`src/rtl/decode_branch_if.sv`:
```
// Fetch/execute-facing signal bundle for decode_branch. The decoder sits on the slave modport.
// DECODE_PERF_EN adds the perf_stall/perf_squash counter outputs.
interface decode_branch_if;
  logic [15:0] ins;
  logic        cell_zero;
  logic        ex_ready;
  logic        ex_retire;
  logic        ex_valid;
  logic [3:0]  ex_op;
  logic [7:0]  ex_imm;
  logic        branch_en;
  logic [15:0] branch_val;
  logic        stall;
  logic [32:0] fork_cxt;
  logic        illegal;
`ifdef DECODE_PERF_EN
  logic [15:0] perf_stall;
  logic [15:0] perf_squash;
`endif

  modport master (
    output ins, cell_zero, ex_ready, ex_retire,
    input  ex_valid, ex_op, ex_imm, branch_en, branch_val, stall, fork_cxt, illegal
`ifdef DECODE_PERF_EN
    , input perf_stall, perf_squash
`endif
  );

  modport slave (
    input  ins, cell_zero, ex_ready, ex_retire,
    output ex_valid, ex_op, ex_imm, branch_en, branch_val, stall, fork_cxt, illegal
`ifdef DECODE_PERF_EN
    , output perf_stall, perf_squash
`endif
  );
endinterface

```
`src/rtl/decode_branch.sv`:
```
// Decode stage: resolves JZ/JNZ/FORK locally, issues data ops through a 1-entry register.
// Define DECODE_PERF_EN to add saturating stall/squash counters.
module decode_branch #(
  parameter int unsigned PEND_W = 3
) (
  input logic           clk,
  input logic           rst_n,
  decode_branch_if.slave bus
);

  localparam logic [3:0] OpAdd  = 4'h1;
  localparam logic [3:0] OpMov  = 4'h2;
  localparam logic [3:0] OpJz   = 4'h3;
  localparam logic [3:0] OpJnz  = 4'h4;
  localparam logic [3:0] OpOut  = 4'h5;
  localparam logic [3:0] OpIn   = 4'h6;
  localparam logic [3:0] OpFork = 4'h7;

  logic [3:0]        opcode;
  logic              is_jz, is_jnz, is_fork, is_data, is_cell_op, is_illegal;
  logic              active, pend_full, stall, take_branch, fork_valid, issue;
  logic              pend_inc, pend_dec;

  logic              squash_q, squash_d;
  logic              ex_valid_q, ex_valid_d;
  logic [3:0]        ex_op_q, ex_op_d;
  logic [7:0]        ex_imm_q, ex_imm_d;
  logic [PEND_W-1:0] pending_q, pending_d;
  logic [15:0]       thread_q, thread_d;
  logic              illegal_q, illegal_d;

  always_comb begin
    opcode     = bus.ins[15:12];
    is_jz      = (opcode == OpJz);
    is_jnz     = (opcode == OpJnz);
    is_fork    = (opcode == OpFork);
    is_cell_op = (opcode == OpAdd) || (opcode == OpMov) || (opcode == OpIn);
    is_data    = is_cell_op || (opcode == OpOut);
    is_illegal = opcode[3];
  end

  // A squashed slot is the one instruction fetch sent before it saw our redirect.
  assign active    = rst_n & ~squash_q;
  assign pend_full = &pending_q;

  always_comb begin
    stall = 1'b0;
    if (active) begin
      stall = ((is_jz || is_jnz) && (pending_q != '0)) ||
              (is_data && ex_valid_q && !bus.ex_ready) ||
              (is_cell_op && pend_full && !bus.ex_retire);
    end
  end

  assign take_branch = active & ~stall & ((is_jz & bus.cell_zero) | (is_jnz & ~bus.cell_zero));
  assign fork_valid  = active & is_fork;
  assign issue       = active & is_data & ~stall;

  assign pend_inc = issue & is_cell_op;
  assign pend_dec = bus.ex_retire & (pending_q != '0);

  always_comb begin
    squash_d   = take_branch | fork_valid;
    ex_valid_d = ex_valid_q;
    ex_op_d    = ex_op_q;
    ex_imm_d   = ex_imm_q;
    pending_d  = pending_q;
    thread_d   = thread_q;
    illegal_d  = illegal_q;
    if (issue) begin
      ex_valid_d = 1'b1;
      ex_op_d    = opcode;
      ex_imm_d   = bus.ins[7:0];
    end else if (bus.ex_ready) begin
      ex_valid_d = 1'b0;
    end
    unique case ({pend_inc, pend_dec})
      2'b10:   pending_d = pending_q + PEND_W'(1);
      2'b01:   pending_d = pending_q - PEND_W'(1);
      default: pending_d = pending_q;
    endcase
    if (fork_valid) thread_d = thread_q + 16'd1;
    if (active && is_illegal) illegal_d = 1'b1;
  end

  always_ff @(posedge clk) begin
    if (!rst_n) begin
      squash_q   <= 1'b0;
      ex_valid_q <= 1'b0;
      ex_op_q    <= 4'h0;
      ex_imm_q   <= 8'h00;
      pending_q  <= '0;
      thread_q   <= 16'h0000;
      illegal_q  <= 1'b0;
    end else begin
      squash_q   <= squash_d;
      ex_valid_q <= ex_valid_d;
      ex_op_q    <= ex_op_d;
      ex_imm_q   <= ex_imm_d;
      pending_q  <= pending_d;
      thread_q   <= thread_d;
      illegal_q  <= illegal_d;
    end
  end

  assign bus.ex_valid   = ex_valid_q;
  assign bus.ex_op      = ex_op_q;
  assign bus.ex_imm     = ex_imm_q;
  assign bus.branch_en  = take_branch;
  assign bus.branch_val = {4'h0, bus.ins[11:0]};
  assign bus.stall      = stall;
  assign bus.fork_cxt   = {fork_valid, thread_q, 4'h0, bus.ins[11:0]};
  assign bus.illegal    = illegal_q;

`ifdef DECODE_PERF_EN
  logic [15:0] perf_stall_q, perf_stall_d;
  logic [15:0] perf_squash_q, perf_squash_d;

  always_comb begin
    perf_stall_d  = perf_stall_q;
    perf_squash_d = perf_squash_q;
    if (stall && (perf_stall_q != 16'hFFFF)) perf_stall_d = perf_stall_q + 16'd1;
    if (squash_q && (perf_squash_q != 16'hFFFF)) perf_squash_d = perf_squash_q + 16'd1;
  end

  always_ff @(posedge clk) begin
    if (!rst_n) begin
      perf_stall_q  <= 16'h0000;
      perf_squash_q <= 16'h0000;
    end else begin
      perf_stall_q  <= perf_stall_d;
      perf_squash_q <= perf_squash_d;
    end
  end

  assign bus.perf_stall  = perf_stall_q;
  assign bus.perf_squash = perf_squash_q;
`endif

endmodule
```
`src/flat_wrapper.sv`:
```
// flat-port wrapper written by rule: the top's interface ports become plain ports
module decode_branch_flat 
#(
  parameter int unsigned PEND_W = 3
)
  (clk, rst_n, bus_ins, bus_cell_zero, bus_ex_ready, bus_ex_retire, bus_ex_valid, bus_ex_op, bus_ex_imm, bus_branch_en, bus_branch_val, bus_stall, bus_fork_cxt, bus_illegal);
  decode_branch_if bus_i ();
  input logic clk;
  input logic rst_n;
  input wire logic [$bits(bus_i.ins)-1:0] bus_ins;
  input wire logic [$bits(bus_i.cell_zero)-1:0] bus_cell_zero;
  input wire logic [$bits(bus_i.ex_ready)-1:0] bus_ex_ready;
  input wire logic [$bits(bus_i.ex_retire)-1:0] bus_ex_retire;
  output wire logic [$bits(bus_i.ex_valid)-1:0] bus_ex_valid;
  output wire logic [$bits(bus_i.ex_op)-1:0] bus_ex_op;
  output wire logic [$bits(bus_i.ex_imm)-1:0] bus_ex_imm;
  output wire logic [$bits(bus_i.branch_en)-1:0] bus_branch_en;
  output wire logic [$bits(bus_i.branch_val)-1:0] bus_branch_val;
  output wire logic [$bits(bus_i.stall)-1:0] bus_stall;
  output wire logic [$bits(bus_i.fork_cxt)-1:0] bus_fork_cxt;
  output wire logic [$bits(bus_i.illegal)-1:0] bus_illegal;
  assign bus_i.ins = bus_ins;
  assign bus_i.cell_zero = bus_cell_zero;
  assign bus_i.ex_ready = bus_ex_ready;
  assign bus_i.ex_retire = bus_ex_retire;
  assign bus_ex_valid = bus_i.ex_valid;
  assign bus_ex_op = bus_i.ex_op;
  assign bus_ex_imm = bus_i.ex_imm;
  assign bus_branch_en = bus_i.branch_en;
  assign bus_branch_val = bus_i.branch_val;
  assign bus_stall = bus_i.stall;
  assign bus_fork_cxt = bus_i.fork_cxt;
  assign bus_illegal = bus_i.illegal;
  decode_branch #(.PEND_W(PEND_W)) u_core (.clk(clk), .rst_n(rst_n), .bus(bus_i));
endmodule
```
`config.mk`:
```
export PLATFORM = ihp-sg13g2
export DESIGN_NAME = decode_branch_flat
export DESIGN_NICKNAME = d
export VERILOG_FILES = /design/src/rtl/decode_branch_if.sv /design/src/rtl/decode_branch.sv /design/src/flat_wrapper.sv
export SDC_FILE = /design/constraint.sdc
export NUM_CORES = 1
export LEC_CHECK = 0
export ABC_CLOCK_PERIOD_IN_PS = 1100
export BUFFER_PORTS_ARGS = -buffer_cell sg13g2_buf_2
export CELL_PAD_IN_SITES_DETAIL_PLACEMENT = 1
export CELL_PAD_IN_SITES_GLOBAL_PLACEMENT = 1
export CORE_MARGIN = 20
export CORE_UTILIZATION = 34
export DETAILED_ROUTE_END_ITERATION = 8
export MAX_ROUTING_LAYER = Metal4
export PLACE_DENSITY_LB_ADDON = 0.25
export REMOVE_ABC_BUFFERS = 1
export SKIP_CTS_REPAIR_TIMING = 1
export SYNTH_ARGS = -nofsm -noshare
export SYNTH_HDL_FRONTEND = slang
export SYNTH_SLANG_ARGS = --single-unit
```
`constraint.sdc`:
```
create_clock -name clk -period 1.1 [get_ports clk]
set_input_delay 0.22 -clock clk [delete_from_list [all_inputs] [get_ports clk]]
set_output_delay 0.22 -clock clk [all_outputs]
set_load 0.02 [all_outputs]
```
# ---- Word-level counts from Yosys, hierarchy flattened
# Index checks and enable logic that the tools add are counted.
dict set report classes {
  bitwise_logic 15
  addsub 3
  muxes 4
  n_reduce_logical 18
  eq_ne 9
}
# cell n
set ops {}
lappend ops {{16-bit by 1-bit adder with 16-bit output (second input constant)} 1}
lappend ops {{4-bit by 3-bit equality test with 1-bit output (second input constant)} 4}
lappend ops {{1-bit bitwise AND} 10}
lappend ops {{4-bit by 2-bit equality test with 1-bit output (second input constant)} 2}
lappend ops {{1-bit logical AND} 6}
lappend ops {{1-bit logical OR} 6}
lappend ops {{3-bit one-hot mux with 2 select lines} 1}
lappend ops {{4-bit by 1-bit equality test with 1-bit output (second input constant)} 1}
lappend ops {{2-bit nonzero test} 2}
lappend ops {{3-bit by 1-bit adder with 3-bit output (second input constant)} 1}
lappend ops {{1-bit two-way mux} 3}
lappend ops {{1-bit inverter} 3}
lappend ops {{3-bit AND reduction} 1}
lappend ops {{3-bit nonzero test} 1}
lappend ops {{3-bit by 1-bit subtractor with 3-bit output (second input constant)} 1}
lappend ops {{2-bit by 1-bit equality test with 1-bit output (second input constant)} 1}
lappend ops {{2-bit equality test (second input constant)} 1}
lappend ops {{1-bit zero test} 2}
lappend ops {{1-bit OR} 2}
dict set report totals {
  wordCells 56
  regBits 34
  in_bits 21
  output_inout_bits 65
}

# ---- Depth between registers and ports, before layout
dict set report depth {
  depth_word 14
  mapped_depth 8
  mapped_depth_nobuf 6
}

# ---- Worst setup path before layout
# Ideal clock, no wire load.
dict set report synth_path {
  kind {register to register}
  from {register u_core.thread_q[3]}
  to {register u_core.thread_q[14]}
  n_path_buf 0
  setup_ns 0.117
  slack_ns -0.120
  stages_incl_launch_ff 7
  period_less_slack_ns 1.220
  arrival_time_ns 1.103
  required_ns 0.983
  path_cell_list {dfrbpq_1 > and4_1 > nand4_1 > nor4_2 > nand3_1 > xnor2_1 > and2_1}
}
dict set report synth_between {
  elab_chain_cells 1
}
# item line
set synth_rtl {}
lappend synth_rtl {{start: declaration} decode_branch.sv:29} ;# logic [15:0] thread_q, thread_d;
lappend synth_rtl {{start signal: assignment} decode_branch.sv:101} ;# thread_q <= thread_d;
lappend synth_rtl {{16-bit by 1-bit adder with 16-bit output} decode_branch.sv:82} ;# if (fork_valid) thread_d = thread_q + 16'd1;
# Every way passes these cells.
# A chain may end at the register's enable or synchronous reset.

# ---- Final worst setup path
dict set report layout_path {
  from {register u_core.pending_q[1]}
  to {output bus_branch_en}
}
dict set report layout_between {
  elab_chain_cells 8
  elab_cells_between_ends 11
  classes_between {1 x mux; 3 x bitwise; 7 x reduce/logical}
}
# item line
set layout_rtl {}
lappend layout_rtl {{start: declaration} decode_branch.sv:28} ;# logic [PEND_W-1:0] pending_q, pending_d;
lappend layout_rtl {{start signal: assignment} decode_branch.sv:100} ;# pending_q <= pending_d;
lappend layout_rtl {{3-bit nonzero test or 3-bit AND reduction (tied branches)} {decode_branch.sv:49, decode_branch.sv:44}}
lappend layout_rtl {{1-bit logical AND, on equally long branches} {decode_branch.sv:49, decode_branch.sv:51}}
lappend layout_rtl {{1-bit logical OR or 1-bit logical AND (tied branches)} {decode_branch.sv:49, decode_branch.sv:51}}
lappend layout_rtl {{1-bit logical OR (*)} decode_branch.sv:50} ;# (is_data && ex_valid_q && !bus.ex_ready) ||
lappend layout_rtl {{1-bit two-way mux (*)} decode_branch.sv:48} ;# if (active) begin
lappend layout_rtl {{1-bit inverter (*)} decode_branch.sv:55} ;# assign take_branch = active & ~stall & ((is_jz & bus.cell_zero) | (is_jnz & ~bus.cell_zero));
lappend layout_rtl {{1-bit bitwise AND (*) (2 in series)} decode_branch.sv:55}
lappend layout_rtl {{end: declaration} flat_wrapper.sv:17} ;# output wire logic [$bits(bus_i.branch_en)-1:0] bus_branch_en;
# Mark *: on every way between the ends. The rest lies on a longest branch, timed or not.

==> impl_metrics.json <==
{
  "drive_above_1_share": 0.3134,
  "final.fill_count": 686,
  "internal_power_w": 0.002126,
  "layoutNonFillerInstCount": 351,
  "cts_buffer_depth": 2,
  "hold_slack_ns": 0.2566,
  "setup_violations": 31,
  "period_share": 1.143,
  "routed_wl_um": 7998,
  "port_buffers": 65,
  "maxCapViolCount": 0,
  "setup_ws_ns": -0.1572,
  "n_antenna_cell": 0,
  "vias": 1631,
  "n_tap_cell": 0,
  "seq_area_frac_synth": 0.4857,
  "worstPathRequired_ns": 0.88,
  "grt_pass1_wl_um": 11890,
  "dp_hpwl_um": 6310,
  "finalPower_w": 0.002595,
  "rows": 25,
  "cts_inserted_buffers": 9,
  "reg2reg_setup_slack_ns": -0.13,
  "fmax_mhz": 795.4,
  "dieArea_um2": 19720,
  "fin_worst_skew_ns": 0.004199,
  "pwr-share-seq": 0.657,
  "slew-limit-headroom": 0.9325,
  "finalCriticalPeriod_ns": 1.257,
  "place.gp.congestion": 0.6152,
  "dp_cells": 329,
  "clk_pin_slew_ns": 0.04,
  "first_pass_iters": 3,
  "drv_slew": 0,
  "final_util": 0.5085,
  "ant_nets": 0,
  "p_comb_frac": 0.098,
  "yosysUniqueCellTypes": 31,
  "root_buffer": "buf_4",
  "p_clk_frac": 0.245,
  "nets": 368,
  "ctsHtreeMaxLevel": 3,
  "grt_pass1_vias": 1789,
  "tightestPinTransition_ns": 0.1692,
  "core_um2": 9435,
  "worstPathArrival_ns": 1.04,
  "drv_fanout": 0,
  "failed_checks": "setup timing",
  "num_io_pins": 86,
  "synth_area_um2": 3429,
  "rsz0062_at_grt": "true",
  "leakagePower_nw": 278.3,
  "place_ws_ns": -0.2184,
  "yosys_warnings": 1,
  "worstSetupStartpointType": "register",
  "status": "finished, violations left",
  "p_sw_w": 0.0004685,
  "synth_ff_type": "dfrbpq_1",
  "synthCells": 215,
  "die_w_um": 140.4,
  "synthToLayoutAreaGrowth_pct": 39.89,
  "initialDrtViolationCount": 52,
  "start_util": 0.3635,
  "crit_fanout": 2,
  "ys_ff_latch": 34,
  "die_h_um": 140.4,
  "cts.sinks": 34,
  "avgViaCountPerCell": 4.647,
  "final_common_cell": "buf_2",
  "final_cell_mix": "buf_2, buf_1, tiehi",
  "hold_path_class": "input pin to register",
  "grt_antenna_before_repair": 0,
  "cts_tree": "done",
  "sw_frac_of_total": 0.1805,
  "grt-ovfl-total": 0,
  "post_drt_wl_per_cell_um": 22.79,
  "powerDensity_nw_per_um2": 540.9,
  "peakVddDrop_mv": 6.150,
  "end_kind": "output pin",
  "worstSetupPathType": "register to output pin",
  "grt_max_degree": 9,
  "drc": 0,
  "grt_use_total": 0.07714,
  "clkLatencyLatePin_ns": 0.23,
  "syn_avg_cell_area_um2": 15.95,
  "hold_viol": 0
}
[area by class of cell]
| type | instances | area (um2) | area share |
|---|---|---|---|
| Inverter | 10 | 59.88 | 0.01248 |
| Clock inverter | 6 | 32.66 | 0.006808 |
| Sequential cell | 34 | 1669 | 0.3480 |
| Tie cell | 42 | 304.8 | 0.06354 |
| Timing Repair Buffer | 119 | 1125 | 0.2345 |
| Clock buffer | 9 | 130.6 | 0.02723 |
| Multi-Input combinational cell | 131 | 1475 | 0.3075 |
[worst paths after layout]
kind                                                          to                              from  cells after the start
worst max-delay path                               bus_branch_en  u_core.pending_q[1]$_SDFFE_PN0P_                      6
worst max register to register  u_core.bus.ex_op[1]$_SDFFE_PN0P_        u_core.squash_q$_SDFF_PN0_                      7
worst min register to register   u_core.bus.illegal$_SDFFE_PN0P_   u_core.bus.illegal$_SDFFE_PN0P_                      2
worst min-delay path            u_core.bus.ex_op[2]$_SDFFE_PN0P_                       bus_ins[14]                      4
[power by group through the flow]
stage / Combinational, W / Sequential (W) / Clock, W
3_3_place_gp: 0.000227 / 0.00173 / 0
3_5_place_dp: 0.000232 / 0.00173 / 0
4_1_cts: 0.000232 / 0.00170 / 0.000658
5_1_grt: 0.000279 / 0.00170 / 0.000715
2_1_floorplan: 0.0000849 / 0.00174 / 0
6_report: 0.000254 / 0.00171 / 0.000635
[registers in the layout, indices dropped and copies added (netlist names)]
register,count
u_core.bus.illegal,1
u_core.bus.ex_imm,8
u_core.thread_q,16
u_core.squash_q,1
u_core.bus.ex_valid,1
u_core.pending_q,3
u_core.bus.ex_op,4
[metal layers]
layer | wire (um) | GRT usage | part of all wire | vias up
Metal2 | 4885 | 0.1517 | 0.61 | 703
Metal1 | - | - | - | 924
Metal4 | 14 | 0 | 0.0018 | 0
Metal3 | 3098 | 0.07912 | 0.39 | 4
Metal5 | 0 | - | 0 | -
[critical path: stages, from the launching register on]
cell and delay, ns:
dfrbpq_2 0.19, and2_1 0.08, and4_1 0.10, o21ai_1 0.12, nand2_1 0.12, nor3_2 0.08
buf_2 0.12
[cell usage after synthesis (all sizes together) (2+ instances only)]
cell type / n / area, um2
dfrbpq: 34 / 1666
nor2: 23 / 166.9
a21oi: 5 / 45.36
o21ai: 8 / 72.58
nand2b: 4 / 41.73
xor2: 4 / 58.06
nand3: 8 / 72.58
inv: 10 / 54.43
nand4: 2 / 21.77
xnor2: 12 / 174.2
and2: 19 / 172.4
buf: 38 / 284.9
nor3: 5 / 52.62
and4: 4 / 58.06
nand2: 12 / 87.09
or2: 2 / 18.14
and3: 2 / 25.40
nor4: 2 / 32.66
mux2: 13 / 235.9
or4: 2 / 29.03
[cell families (layout without fill, tap and decap cells)]
family                 after synthesis  in the layout  synth area share
AND/OR/NAND/NOR                     87             87            0.2333
buffers and inverters               48            144           0.09894
flip-flops                          34             34            0.4857
XOR/XNOR                            16             16           0.06773
AO/OA/AOI/OAI                       15             15           0.04126
multiplexers                        13             13           0.06878
other                                2             42          0.004233
[through the flow]
stage          cell area [um2]  TNS, ns
2_1_floorplan             3435   -1.312
3_3_place_gp              4396   -4.984
3_5_place_dp              4396   -5.356
4_1_cts                   4560   -2.236
5_1_grt                   4797   -4.977
6_report                  4797   -2.562
Power figures use the tool's default switching activity.
